--- src/rtl/combination_lock_ctrl.sv ---
// combination_lock_ctrl
//   Supervisory controller for a serial-entry combination lock. Digit strobes
//   are collected into a code word and compared with the stored code. The lock
//   is then sequenced through entry, a timed unlock and a timed penalty
//   lockout. Consecutive wrong codes are counted.
//
//   Optional feature macro: COMBO_LOCK_PROG_EN. When it is defined, the
//   stored code can be reprogrammed while the lock is open, and the prog port
//   exists. When it is undefined, the code is fixed at DEFAULT_CODE.
//
// Ports
//   clk       in   single clock, rising edge
//   rst       in   synchronous active-high reset
//   zero      in   digit-0 strobe (one digit per high cycle)
//   one       in   digit-1 strobe
//   relock    in   forces OPEN back to ENTRY
//   prog      in   arm code programming while OPEN (COMBO_LOCK_PROG_EN only)
//   unlock    out  actuator drive, registered
//   lockout   out  penalty lockout active, registered
//   fail      out  one-cycle pulse per wrong code
//   fail_cnt  out  consecutive-failure count
//
// Strobe semantics: no handshake. Each cycle with exactly one of zero/one
// high is one digit. Both high is an invalid key.
module combination_lock_ctrl #(
  parameter int                CODE_LEN       = 5,
  parameter logic [CODE_LEN-1:0] DEFAULT_CODE = 5'b01011,
  parameter int                MAX_FAILS      = 3,
  parameter int                FAIL_W         = 2,
  parameter int                UNLOCK_CYCLES  = 50,
  parameter int                LOCKOUT_CYCLES = 100
) (
  input  logic              clk,
  input  logic              rst,
  input  logic              zero,
  input  logic              one,
  input  logic              relock,
`ifdef COMBO_LOCK_PROG_EN
  input  logic              prog,
`endif
  output logic              unlock,
  output logic              lockout,
  output logic              fail,
  output logic [FAIL_W-1:0] fail_cnt
);

  localparam int CNT_W   = $clog2(CODE_LEN + 1);
  localparam int TMR_MAX = (UNLOCK_CYCLES > LOCKOUT_CYCLES) ? UNLOCK_CYCLES : LOCKOUT_CYCLES;
  localparam int TMR_W   = $clog2(TMR_MAX + 1);
  // Timers count down to zero. The output is held for one extra cycle while
  // the timer sits at zero, so loading N-1 gives exactly N high cycles.
  localparam logic [TMR_W-1:0] UNLOCK_LOAD  = TMR_W'(UNLOCK_CYCLES - 1);
  localparam logic [TMR_W-1:0] LOCKOUT_LOAD = TMR_W'(LOCKOUT_CYCLES - 1);
  localparam logic [CNT_W-1:0] LAST_DIGIT   = CNT_W'(CODE_LEN - 1);
  localparam logic [FAIL_W-1:0] FAIL_LIMIT  = FAIL_W'(MAX_FAILS);

  typedef enum logic [1:0] {
    ST_ENTRY   = 2'd0,
    ST_OPEN    = 2'd1,
    ST_LOCKOUT = 2'd2
  } state_t;

  state_t              state;
  logic [CNT_W-1:0]    dig_cnt;
  logic [CODE_LEN-2:0] entry_sr;   // earlier digits only; the current digit completes the word
  logic [TMR_W-1:0]    timer;

  logic                key_valid;
  logic                key_bad;
  logic [CODE_LEN-1:0] entry_word;
  logic [FAIL_W-1:0]   fail_inc;
  logic [CODE_LEN-1:0] code;

  assign key_valid  = zero ^ one;
  assign key_bad    = zero & one;
  assign entry_word = {entry_sr, one};
  assign fail_inc   = fail_cnt + 1'b1;

`ifdef COMBO_LOCK_PROG_EN
  logic                armed;
  logic [CNT_W-1:0]    stg_cnt;
  logic [CODE_LEN-2:0] stg_sr;
  logic [CODE_LEN-1:0] code_q;
  logic [CODE_LEN-1:0] stg_word;

  assign stg_word = {stg_sr, one};
  assign code     = code_q;
`else
  assign code     = DEFAULT_CODE;
`endif

  always_ff @(posedge clk) begin
    if (rst) begin
      state    <= ST_ENTRY;
      unlock   <= 1'b0;
      lockout  <= 1'b0;
      fail     <= 1'b0;
      fail_cnt <= '0;
      dig_cnt  <= '0;
      entry_sr <= '0;
      timer    <= '0;
`ifdef COMBO_LOCK_PROG_EN
      armed    <= 1'b0;
      stg_cnt  <= '0;
      stg_sr   <= '0;
      code_q   <= DEFAULT_CODE;
`endif
    end else begin
      fail <= 1'b0;
      case (state)
        ST_ENTRY: begin
          if (key_bad) begin
            dig_cnt <= '0;
          end else if (key_valid) begin
            entry_sr <= entry_word[CODE_LEN-2:0];
            if (dig_cnt == LAST_DIGIT) begin
              dig_cnt <= '0;
              if (entry_word == code) begin
                state    <= ST_OPEN;
                unlock   <= 1'b1;
                timer    <= UNLOCK_LOAD;
                fail_cnt <= '0;
`ifdef COMBO_LOCK_PROG_EN
                armed    <= 1'b0;
`endif
              end else begin
                fail     <= 1'b1;
                fail_cnt <= fail_inc;
                if (fail_inc == FAIL_LIMIT) begin
                  state   <= ST_LOCKOUT;
                  lockout <= 1'b1;
                  timer   <= LOCKOUT_LOAD;
                end
              end
            end else begin
              dig_cnt <= dig_cnt + 1'b1;
            end
          end
        end

        ST_OPEN: begin
          // relock and expiry both leave; either one aborts programming.
          if (relock || (timer == '0)) begin
            state  <= ST_ENTRY;
            unlock <= 1'b0;
`ifdef COMBO_LOCK_PROG_EN
            armed  <= 1'b0;
`endif
          end else begin
            timer <= timer - 1'b1;
`ifdef COMBO_LOCK_PROG_EN
            if (prog) begin
              armed   <= 1'b1;
              stg_cnt <= '0;
            end else if (armed) begin
              if (key_bad) begin
                stg_cnt <= '0;
              end else if (key_valid) begin
                stg_sr <= stg_word[CODE_LEN-2:0];
                if (stg_cnt == LAST_DIGIT) begin
                  code_q  <= stg_word;
                  stg_cnt <= '0;
                  armed   <= 1'b0;
                  state   <= ST_ENTRY;
                  unlock  <= 1'b0;
                end else begin
                  stg_cnt <= stg_cnt + 1'b1;
                end
              end
            end
`endif
          end
        end

        ST_LOCKOUT: begin
          if (timer == '0) begin
            state    <= ST_ENTRY;
            lockout  <= 1'b0;
            fail_cnt <= '0;
            dig_cnt  <= '0;
          end else begin
            timer <= timer - 1'b1;
          end
        end

        default: begin
          state   <= ST_ENTRY;
          unlock  <= 1'b0;
          lockout <= 1'b0;
        end
      endcase
    end
  end

endmodule

--- config.mk ---
export PLATFORM = asap7
export DESIGN_NAME = combination_lock_ctrl
export DESIGN_NICKNAME = d
export VERILOG_FILES = /design/src/rtl/combination_lock_ctrl.sv
export SDC_FILE = /design/constraint.sdc
export NUM_CORES = 1
export LEC_CHECK = 0
export ABC_AREA = 1
export BUFFER_PORTS_ARGS = -buffer_cell BUFx4_ASAP7_75t_R
export CAP_MARGIN = 20
export CORE_UTILIZATION = 44
export CORNER = BC
export DETAILED_ROUTE_END_ITERATION = 8
export SLEW_MARGIN = 40
export SYNTH_ARGS = -nofsm -noshare
export SYNTH_HDL_FRONTEND = slang
export SYNTH_SLANG_ARGS = --single-unit
--- constraint.sdc ---
# times in ps, capacitances in fF
create_clock -name clk -period 370 [get_ports clk]
set_input_delay 18.5 -clock clk [delete_from_list [all_inputs] [get_ports clk]]
set_output_delay 18.5 -clock clk [all_outputs]
set_load 2 [all_outputs]
* Word-level counts from Yosys, hierarchy flattened
Index checks and enable logic that the tools add are counted.
Operators by class: $mul 0, reductions and logical operators 13, muxes and demuxes 40, add/subtract/negate cells 3, eq/ne operators 17, order comparisons 0, shift-type cells 0, bitwise operators 8, divide/modulo/power cells 0
Operators by type and width (count):
- 7-bit 2-to-1 mux | 7
- 2-bit 2-to-1 mux | 11
- 7-bit case mux with 3 select lines | 1
- 2-bit inequality test (second input constant) | 10
- 7-bit AND reduction | 2
- 1-bit 2-to-1 mux | 12
- 3-bit 2-to-1 mux | 4
- 6-bit AND reduction | 2
- 7-bit zero test | 1
- 7-bit by 1-bit subtractor with 7-bit output (second input constant) | 1
- 3-bit inequality test (second input constant) | 2
- 1-bit inverter | 6
- 1-bit case mux with 3 select lines | 2
- 2-bit case mux with 3 select lines | 1
- 3-bit case mux with 2 select lines | 1
- 3-bit AND reduction | 2
- 5-bit by 4-bit equality test with 1-bit output (second input constant) | 1
- 5-bit AND reduction | 1
- 5-bit OR reduction | 1
- 2-bit equality test (second input constant) | 2
- 2-bit case mux with 2 select lines | 1
- 3-bit by 1-bit adder with 3-bit output (second input constant) | 1
- 3-bit equality test (second input constant) | 1
- 3-bit nonzero test | 1
- 7 further kinds | 7
Storage, ports and cells: logic and storage cells 89, latch bits 0, RAM bits 0, input bits 5, output and inout bits 5, register bits after elaboration 21, memories 0, memory bits (read-only) 0

* Logic depth before layout (Yosys ltp)
Gate-level depths: netlist of the first run.
depth in word-level cells 8, depth in mapped cells 8, gate-level depth less buffers 8

* Worst setup path before layout of the first run
No wires, ideal clock.
kind reg2reg, start point register state[0], end point register state[1], library setup time 15.4 ps, stages on the path, launching flop included 9, data arrival time 166.9 ps, path buffers 0, clock period less this slack 182.3 ps, required time 354.6 ps, slack 187.7 ps, path through DFFHQNx1 -> INVx1 -> NOR2x2 -> INVx1 -> AOI21x1 -> NOR2x1 -> NAND3x1 -> AND2x2 -> NOR2x2
Between the ends: cells in the longest elaborated chain, start to end 3, elaborated cells on any way between the ends 11, classes of those cells eq/ne: 8; mux: 1; reduce/logical: 2
Ends and longest elaborated chain:
- from (decl) | RTL line 63 | state_t state;
- from (signal assigned) | RTL line 94 | state <= ST_ENTRY;
- from (signal assigned) | RTL line 119 | state <= ST_OPEN;
- from (signal assigned) | RTL line 130 | state <= ST_LOCKOUT;
- 2-bit equality test (tied with other cells) | RTL line 110 | case (state)
- 2-bit inequality test (no source line) or 3-bit inequality test (tied branches)
- 6-bit AND reduction (no source line)
Several ways; a longest one is shown, not always the timed one. A chain may end at the register's enable or synchronous reset.

* Worst setup path after layout of the first run
start point register state[0], end point register timer[0]
Between the ends: cells in the longest elaborated chain, start to end 3, elaborated cells on any way between the ends 12, classes of those cells eq/ne: 8; mux: 1; reduce/logical: 3
Ends and longest elaborated chain:
- 2-bit by 1-bit equality test with 1-bit output (tied with other cells) | RTL line 110
- 2-bit inequality test (no source line) (tied with other cells)
- 7-bit AND reduction (no source line)
- to (signal assigned) | RTL line 150 | timer <= timer - 1'b1;
- to (signal assigned) | RTL line 182 | timer <= timer - 1'b1;
- to (decl) | RTL line 66 | logic [TMR_W-1:0] timer;
Several ways; a longest one is shown, not always the timed one.

==> impl_metrics.ini, run 1 <==
[yosys]
ys_seq_area_share_pct = 28.4
avgSynthCellArea_um2 = 0.118
ys_ff_latch = 21
ys_types = 26
synthCells = 182
syn_area_um2 = 21.6
yosysWarningCount = 1
syn-num-nets = 187

[route]
post-route-drc-count = 0
drt-wirelength-per-cell_um = 1.38
drtIter0Drc = 27
dr.pass1.iters = 2
drt.antenna.violating_nets = 0
routed_wl_um = 336
vias = 1406
vias_per_cell = 5.79

[finish]
layout_common_cells = NAND2x1, INVx1, DFFHQNx1
final_net_count = 199
antenna_cells = 0
drive_above_1_share_pct = 21.2
fillCellCount = 269
final_common_cell = NAND2x1
area_growth_pct = 11.6
stdcell_count = 243
fin_util_pct = 51.2

[sta]
max_freq_mhz = 5110
worst_pin_slew_ps = 52.9
period_share_pct = 52.9
finalHoldViolCount = 0
setup_violations = 0
timing.hold.ws_ps = 2.09
tns_ps = 0
rsz0062_at_grt = no
period_minus_slack_ps = 196
slew_headroom_pct = 83.5
maxSlewViolCount = 0
skew_ps = 3.06

[setup_path]
worstPathRequired_ps = 396
critPathLaunchType = flop
crit_arrival_ps = 221
path_max_fanout = 6
critPathKind = flop to flop
setup.worst_path.end_class = flop

[placed_design]
place_hpwl_um = 271
gp_congestion = 0.511
port_buffers = 9
place_inst = 239

[floorplanning]
core_area_um2 = 47.0
die_y_um = 9
dieArea_um2 = 81.0
ioPinCount = 10
start_util_pct = 45.9
die_x_um = 9
rows = 25

[clock_network]
ctsHoldBuffers = 0
clk_latency_ps = 35
clockBufferDepth = 2
cts_setup_buffers = 0
cts_buffers = 3
cts_max_level = 1
path_clk_slew_ps = 27
cts_sinks = 21
clockRootBuffer = BUFx2
cts_resized = 0
cts_tree = done

[pwr]
seqPwrFrac_pct = 58.4
power_frac_clock_pct = 26.4
total_power_w = 0.000158
power_switching_w = 0.0000454
swShare_pct = 28.6
ir_drop_mv = 1.52
p_int_w = 0.000113
cellLeakagePower_nw = 15.0
power_density_nw_per_um2 = 6580
combPwrFrac_pct = 15.3

[global_routing]
overflow = 0
grt_max_degree = 14
grt_pass1_wl_um = 586
grt_pass1_vias = 1393
track_usage_pct = 5.67

[run]
max-cap-violations = 0

[min_path]
hp-class = input pin to flop

[run_status]
status = finished, final reports clean
## state kept, by name, indices dropped and copies added (netlist names)
name,count
dig_cnt,3
entry_sr,4
fail,1
fail_cnt,2
lockout,1
state,2
timer,7
unlock,1
## worst max-delay path, cell delays in order, from the launching register on
cell and delay (ps):
DFFHQNx1 61, AND2x4 26, INVx3 10, AOI21x1 20, NAND2x1 21, NAND2x2 24, OAI21x1 12, AOI21x1 9
## stage by stage
stage,setup slack (ps),instance area (um2)
after floorplan,188,21.6
after global placement,176,23.8
after detailed placement,176,23.8
after CTS,174,24.1
after global routing,167,24.1
final,174,24.1
## worst paths after layout
check,start,to,slack (ps),cells after the start
setup reg to reg,state[0],timer[0],174,7
setup / recovery,state[0],timer[0],174,7
hold reg to reg,entry_sr[3],entry_sr[3],43,1
hold / removal,rst,timer[1],2,2
## area by class of cell
type / count / area (um2) / share of cell area, %
Multi-Input combinational cell: 128 / 13.9 / 57.6
Timing Repair Buffer: 9 / 0.919 / 3.82
Clock buffer: 4 / 0.292 / 1.21
Tap cell: 50 / 1.46 / 6.06
Sequential cell: 21 / 6.12 / 25.4
Inverter: 31 / 1.41 / 5.88
## power groups by stage
stage / registers, W / clock network [W] / logic (W)
global placement: 0.0000959 / 0 / 0.0000241
detailed placement: 0.0000960 / 0 / 0.0000242
global route: 0.0000928 / 0.0000444 / 0.0000255
floorplan: 0.0000957 / 0 / 0.0000210
finish: 0.0000925 / 0.0000418 / 0.0000242
CTS: 0.0000926 / 0.0000429 / 0.0000243
## synth_stat cells, drive strengths merged
| cell | number | share of area [%] |
|---|---|---|
| AND2 | 3 | 1.5 |
| AND3 | 3 | 1.2 |
| AND4 | 1 | 0.47 |
| AO21 | 9 | 3.7 |
| AOI21 | 18 | 9.7 |
| AOI211 | 1 | 0.81 |
| BUF | 2 | 0.74 |
| DFFHQN | 21 | 28 |
| INV | 31 | 6.6 |
| NAND2 | 33 | 14 |
| NAND3 | 4 | 3.0 |
| NOR2 | 23 | 11 |
| NOR3 | 2 | 2.1 |
| OA21 | 8 | 3.8 |
| OAI21 | 16 | 8.7 |
| OR3 | 2 | 0.81 |
| OR4 | 1 | 0.47 |
| XNOR2 | 2 | 1.5 |
| XOR2 | 2 | 1.5 |
## routing by layer
metal | global-route usage (%) | up-vias | wire (um)
M3 | 11.1 | 41 | 156
M2 | 13.3 | 757 | 152
M1 | - | 601 | -
M4 | 1.51 | 7 | 19
M5 | 1.58 | 0 | 6
M7 | 0 | - | 0
M6 | 0 | 0 | 0
## cells by family after synthesis
group	share of synthesized area [%]
buffers and inverters	7.30
DFF	28.4
AOI/OAI and AO/OA	26.6
xor gates and xnor gates	2.97
and+or+nand+nor	34.7
Power figures use the tool's default switching activity.
==> run 2, diff against run 1 <==
Settings changed: ABC_AREA 1 to 0, PLACE_DENSITY set to 0.66.
Clock period 370 ps to 180 ps, I/O delays scaled along.
==> run 2 against run 1 <==
Synthesized cell count fell by 19%. First-iteration DRC count decreased by 3.7%. Critical path depth is 1 lower. Sequential power is 100% higher. Worst hold slack better by 8.3 ps. Flip-flop and latch count is the same. Clock power rose to 2.8 times the previous value. Via count up 1.1%. Wire length grew 0.30%. Largest power group unchanged.
==> impl_metrics.ini, run 2 <==
[pwr]
power_switching_w = 0.0000863
cellLeakagePower_nw = 16.5
power_density_nw_per_um2 = 15500
swShare_pct = 24.3
p_int_w = 0.000269
ir_drop_mv = 6.04
combPwrFrac_pct = 13.7
power_frac_clock_pct = 33.5
seqPwrFrac_pct = 52.8

[yosys]
avgSynthCellArea_um2 = 0.126
syn-num-nets = 152
synth_largest_area_cell = DFFHQNx1
yosysWarningCount = 1
synthTopCellsByArea = DFFHQNx1, AO21x1, NAND2x1
yosysMostFrequentCell = DFFHQNx1
synth_xor_area_share_pct = 3.55
synthCells = 147
yosysTopAreaCellShare_pct = 33.2
synth-async-reset-ratio_pct = 0
synth_comb_area_leader = compound AO/OA/AOI/OAI gates
synth_compound_area_share_pct = 30.6
synthAdderAreaFrac_pct = 0
yosys.area_share.simple_pct = 25.8
ys.flop_type = DFFHQNx1
synth_commonest_cells = DFFHQNx1, AO21x1, INVx1
ys_ff_latch = 21
ys_types = 31
syn_area_um2 = 18.5
ys_seq_area_share_pct = 33.2

[setup_path]
rr_startpoint = timer[2]
path_cells = AND4x2 > BUFx3 > AOI21x1 > OR3x1 > OR4x1 > AOI21x1
ff2ff_path_depth = 6
crit_arrival_ps = 206
path_max_fanout = 6
cp_top_family = simple AND/OR/NAND/NOR gates
setup.worst_path.end_class = flop
reg2reg_to = dig_cnt[0]
crit_path_top_delay_cell = DFFHQNx1
rrSetupSlack_ps = 3
critPathBufInv = 1
path_common_cell = AOI21x1
critPathLaunchType = flop
critical_path_depth = 6
slowest_delay_ps = 43
critPathKind = flop to flop
worstPathRequired_ps = 209

[finish]
final_net_count = 186
antenna_cells = 0
layout_common_cells = DFFHQNx1, BUFx3, AO21x1
drive_above_1_share_pct = 40.0
largest_register_ffs = 7
final_common_cell = DFFHQNx1
stdcell_count = 226
top_register = timer
area_growth_pct = 24.1
largestRegisters = timer (7), entry_sr (4), dig_cnt (3)

[clock_network]
cts_tree = done
clockRootBuffer = BUFx2
cts_buffers = 3
path_clk_slew_ps = 30
clockBufferDepth = 2
clk_latency_ps = 36
cts_sinks = 21
cts_max_level = 1

[route]
drtIter0Drc = 26
post-route-drc-count = 0
vias_per_cell = 6.29
drt-wirelength-per-cell_um = 1.49
wl_m3_um = 165
wl_m2_um = 142
dr.pass1.iters = 3
vias = 1422
drt.antenna.violating_nets = 0
m4_wirelength_um = 21
routed_wl_um = 337

[floorplanning]
die_x_um = 8.48
die_y_um = 8.48
rows = 23
dieArea_um2 = 71.8
ioPinCount = 10
core_area_um2 = 39.9
start_util_pct = 46.3

[global_routing]
grt_pass1_wl_um = 571
overflow = 0
track_usage_pct = 6.30
grt_pass1_vias = 1367
grt_max_degree = 20

[sta]
slew_headroom_pct = 72.4
period_share_pct = 98.2
tns_ps = 0
max_freq_mhz = 5660
setup_violations = 0
worst_pin_slew_ps = 88.3
rsz0062_at_grt = yes
period_minus_slack_ps = 177
finalHoldViolCount = 0
skew_ps = 4.15
maxSlewViolCount = 0

[min_path]
worstHoldEndpoint = unlock
hp-class = input pin to flop
hp-start = relock
holdPathStages = 4

[placed_design]
place_hpwl_um = 257
gp_congestion = 0.484
port_buffers = 9
place_inst = 217

[run]
max-cap-violations = 0

[run_status]
status = finished, final reports clean
run 2: changes by cell type in the layout (fill, tap and decap cells not counted), sizes merged, moves of 4 or more:
cell,previous run,this run
AOI21,18,7
BUF,13,38
NOR2,23,11
OA211,0,8
AND2,3,10
AO21,9,17
NAND2,33,11
NAND3,4,0
AO32,0,6
INV,31,16
OAI21,16,2
run 2: worst max path at each step:
stage | startpoint | endpoint | slack (ps)
2_1_floorplan | timer[1] | timer[1] | -8
3_3_place_gp | timer[2] | dig_cnt[0] | 3
3_5_place_dp | timer[2] | timer[1] | 0.7
4_1_cts | timer[2] | dig_cnt[0] | 2
5_1_grt | timer[2] | timer[1] | -0.2
6_report | timer[2] | dig_cnt[0] | 3
run 2: stage by stage:
step | total power, W | hold WS, ps | area [um2] | setup slack, ps | utilization [%]
finish | 0.000355 | 10.4 | 22.9 | 3.17 | 57.4
global route | 0.000363 | 10.5 | 22.9 | -0.179 | 57.4
CTS | 0.000356 | 10.1 | 22.7 | 2.47 | 56.9
detailed placement | 0.000241 | 28.1 | 22.0 | 0.700 | 55.0
global placement | 0.000241 | 27.4 | 22.0 | 3.16 | 55.0
floorplan | 0.000231 | 19.4 | 18.5 | -7.75 | -
run 2: area by class of cell:
| type | instances | area, um2 |
|---|---|---|
| Inverter | 16 | 0.700 |
| Clock buffer | 4 | 0.452 |
| Tap cell | 46 | 1.34 |
| Timing Repair Buffer | 34 | 3.11 |
| Fill cell | 223 | 17.0 |
| Sequential cell | 21 | 6.12 |
| Multi-Input combinational cell | 105 | 11.2 |
run 2: tightest hold or removal path, delay by kind of cell:
family                 cells  cell delay, ps
AOI/OAI and AO/OA          2              23
buffers and inverters      1              15
and+or+nand+nor            1              13
run 2: per-layer routing:
| metal | track usage (%) | vias to the layer above | part of all wire [%] |
|---|---|---|---|
| M7 | 0 | - | 0 |
| M6 | 0 | 0 | 0 |
| M5 | 1.94 | 0 | 2.4 |
| M4 | 1.61 | 9 | 6.2 |
| M3 | 13.1 | 56 | 49 |
| M2 | 13.9 | 767 | 42 |
| M1 | - | 590 | - |
run 2: kinds of logic after synthesis:
logic type                after synthesis
DFF                                    21
buffers and inverters                  21
AOI/OAI and AO/OA                      51
and+or+nand+nor                        50
xor gates and xnor gates                4
run 2: timing repair:
| action | CTS | global route |
|---|---|---|
| gates resized for setup | 0 | 2 |
| endpoints found under the setup margin | 0 | 2 |
| setup buffers | 0 | 1 |
| hold endpoints to repair | 4 | 0 |
| hold buffers | 4 | 0 |
run 2: power groups by stage:
| stage | Clock [W] | Sequential, W | Combinational, W |
|---|---|---|---|
| 6_report | 0.000119 | 0.000187 | 0.0000488 |
| 2_1_floorplan | 0 | 0.000194 | 0.0000364 |
| 4_1_cts | 0.000120 | 0.000187 | 0.0000488 |
| 3_5_place_dp | 0 | 0.000194 | 0.0000468 |
| 3_3_place_gp | 0 | 0.000194 | 0.0000464 |
| 5_1_grt | 0.000125 | 0.000188 | 0.0000508 |
==> run 3, diff against run 2 <==
Clock period 180 ps to 140 ps, I/O delays scaled along.
==> run 3 against run 2 <==
The run now ends with negative setup slack unresolved. Fmax up 1.3%. Die area unchanged. Sequential power up 28%. Critical path depth unchanged. Design area up 11%. Flip-flop and latch count unchanged. Count of clock-buffer cells in the layout unchanged. Utilization up 6.1 points. Global-route usage up 0.57 points. Worst hold slack worse by 1.0 ps. Largest cell class unchanged. Largest power group unchanged.
==> impl_metrics.ini, run 3 (synthesized netlist as in run 2, its figures left out) <==
[run_status]
status = finished, violations left
violations = negative setup slack

[floorplanning]
ioPinCount = 10
die_y_um = 8.48
rows = 23
die_x_um = 8.48
core_area_um2 = 39.9
start_util_pct = 46.3
dieArea_um2 = 71.8

[sta]
setup_ws_ps = -34.5
period_minus_slack_ps = 174
max_freq_mhz = 5730
timing.hold.ws_ps = 9.33
maxSlewViolCount = 0
skew_ps = 3.42
rsz0062_at_grt = yes
finalHoldViolCount = 0
worst_pin_slew_ps = 39.3
setup_violations = 17
slew_headroom_pct = 87.7
period_share_pct = 125

[setup_path]
reg2reg_to = timer[3]
rrSetupSlack_ps = -34
setup.worst_path.end_class = flop
ff2ff_path_depth = 6
critPathLaunchType = flop
worstPathRequired_ps = 170
rr_startpoint = timer[1]
crit_arrival_ps = 204
path_max_fanout = 6
critPathKind = flop to flop

[route]
drtIter0Drc = 41
drt-wirelength-per-cell_um = 1.49
post-route-drc-count = 0
vias_per_cell = 6.29
dr.pass1.iters = 2
vias = 1542
drt.antenna.violating_nets = 0
routed_wl_um = 365

[pwr]
ir_drop_mv = 6.05
power_frac_clock_pct = 32.5
seqPwrFrac_pct = 51.2
power_density_nw_per_um2 = 18500
swShare_pct = 24.3
combPwrFrac_pct = 16.2
cellLeakagePower_nw = 20.2
power_switching_w = 0.000114
p_int_w = 0.000354

[finish]
fillCellCount = 209
final_net_count = 205
drive_above_1_share_pct = 48.2
top_register = timer
largestRegisters = timer (7), entry_sr (4), dig_cnt (3)
final_common_cell = BUFx3
largest_register_ffs = 7
stdcell_count = 245
multi_input_area_um2 = 11.4
area_growth_pct = 37.2
layout_common_cells = BUFx3, DFFHQNx1, AO21x1
seq_area_um2 = 6.12
fin_util_pct = 63.5
antenna_cells = 0

[min_path]
holdPathStages = 4
hp-class = input pin to flop
worstHoldEndpoint = dig_cnt[2]
hp-start = rst

[run]
max-cap-violations = 0

[clock_network]
cts_buffers = 3
clockRootBuffer = BUFx2
path_clk_slew_ps = 27
cts_sinks = 21
clockBufferDepth = 2
cts_tree = done
clk_latency_ps = 36
cts_max_level = 1

[placed_design]
place_inst = 231
place_hpwl_um = 290
gp_congestion = 0.516
port_buffers = 9
place_ws_ps = -44.1

[global_routing]
grt_pass1_wl_um = 617
grt_pass1_vias = 1503
overflow = 0
track_usage_pct = 6.86
grt_max_degree = 13
-- run 3: changes by cell type in the layout (fill, tap and decap cells not counted), sizes merged --
| cell | change |
|---|---|
| BUF | +19 |
-- run 3: timing repair --
| item | CTS | global route |
|---|---|---|
| gates resized for setup | 11 | 4 |
| gates cloned | 0 | 0 |
| endpoints found under the hold margin | 3 | 0 |
| setup buffers | 7 | 2 |
| hold buffers | 1 | 0 |
| setup endpoints to repair | 17 | 20 |
| pin swaps | 17 | 5 |
-- run 3: per-stage QoR --
stage,power (W),TNS (ps),instance area [um2]
after floorplan,0.000297,-534,18.5
after global placement,0.000320,-580,23.3
after detailed placement,0.000322,-621,23.3
after CTS,0.000468,-441,24.9
after global routing,0.000478,-511,25.3
final,0.000468,-456,25.3
-- run 3: area by class of cell --
type / count / area share, %
Timing Repair Buffer: 53 / 20.6
Clock buffer: 4 / 1.78
Tap cell: 46 / 5.30
Sequential cell: 21 / 24.2
Inverter: 16 / 2.94
Multi-Input combinational cell: 105 / 45.2
-- run 3: worst max-delay path by stage --
stage              from  endpoint  slack, ps  depth (start not counted)
2_1_floorplan  timer[1]  timer[1]        -48                          6
3_3_place_gp   timer[2]  state[1]        -42                          6
3_5_place_dp   timer[2]  timer[1]        -44                          5
4_1_cts        timer[1]  state[1]        -32                          6
5_1_grt        timer[1]  timer[4]        -37                          6
6_report       timer[1]  timer[3]        -34                          6
-- run 3: layer usage --
| layer | GRT usage, % | wire, um | up-vias | share of wire, % |
|---|---|---|---|---|
| M4 | 1.67 | 23 | 8 | 6.3 |
| M3 | 14.8 | 187 | 66 | 51 |
| M2 | 14.9 | 147 | 840 | 40 |
| M6 | 0 | 0 | 0 | 0 |
| M5 | 1.81 | 6 | 0 | 1.6 |
| M1 | - | - | 628 | - |
| M7 | 0 | 0 | - | 0 |
-- run 3: power by group through the flow --
stage	logic [W]	clock network, W	registers (W)
finish	0.0000760	0.000152	0.000240
global route	0.0000790	0.000159	0.000240
CTS	0.0000753	0.000153	0.000239
detailed placement	0.0000732	0	0.000248
global placement	0.0000719	0	0.000248
floorplan	0.0000467	0	0.000250
-- run 3: worst max-delay path, stage by stage, from the launching register on --
cell      delay (ps)
DFFHQNx1          43
AND4x2            32
AOI211x1          24
AOI21x1           20
BUFx6f            17
AO21x1            12
AO32x2            20
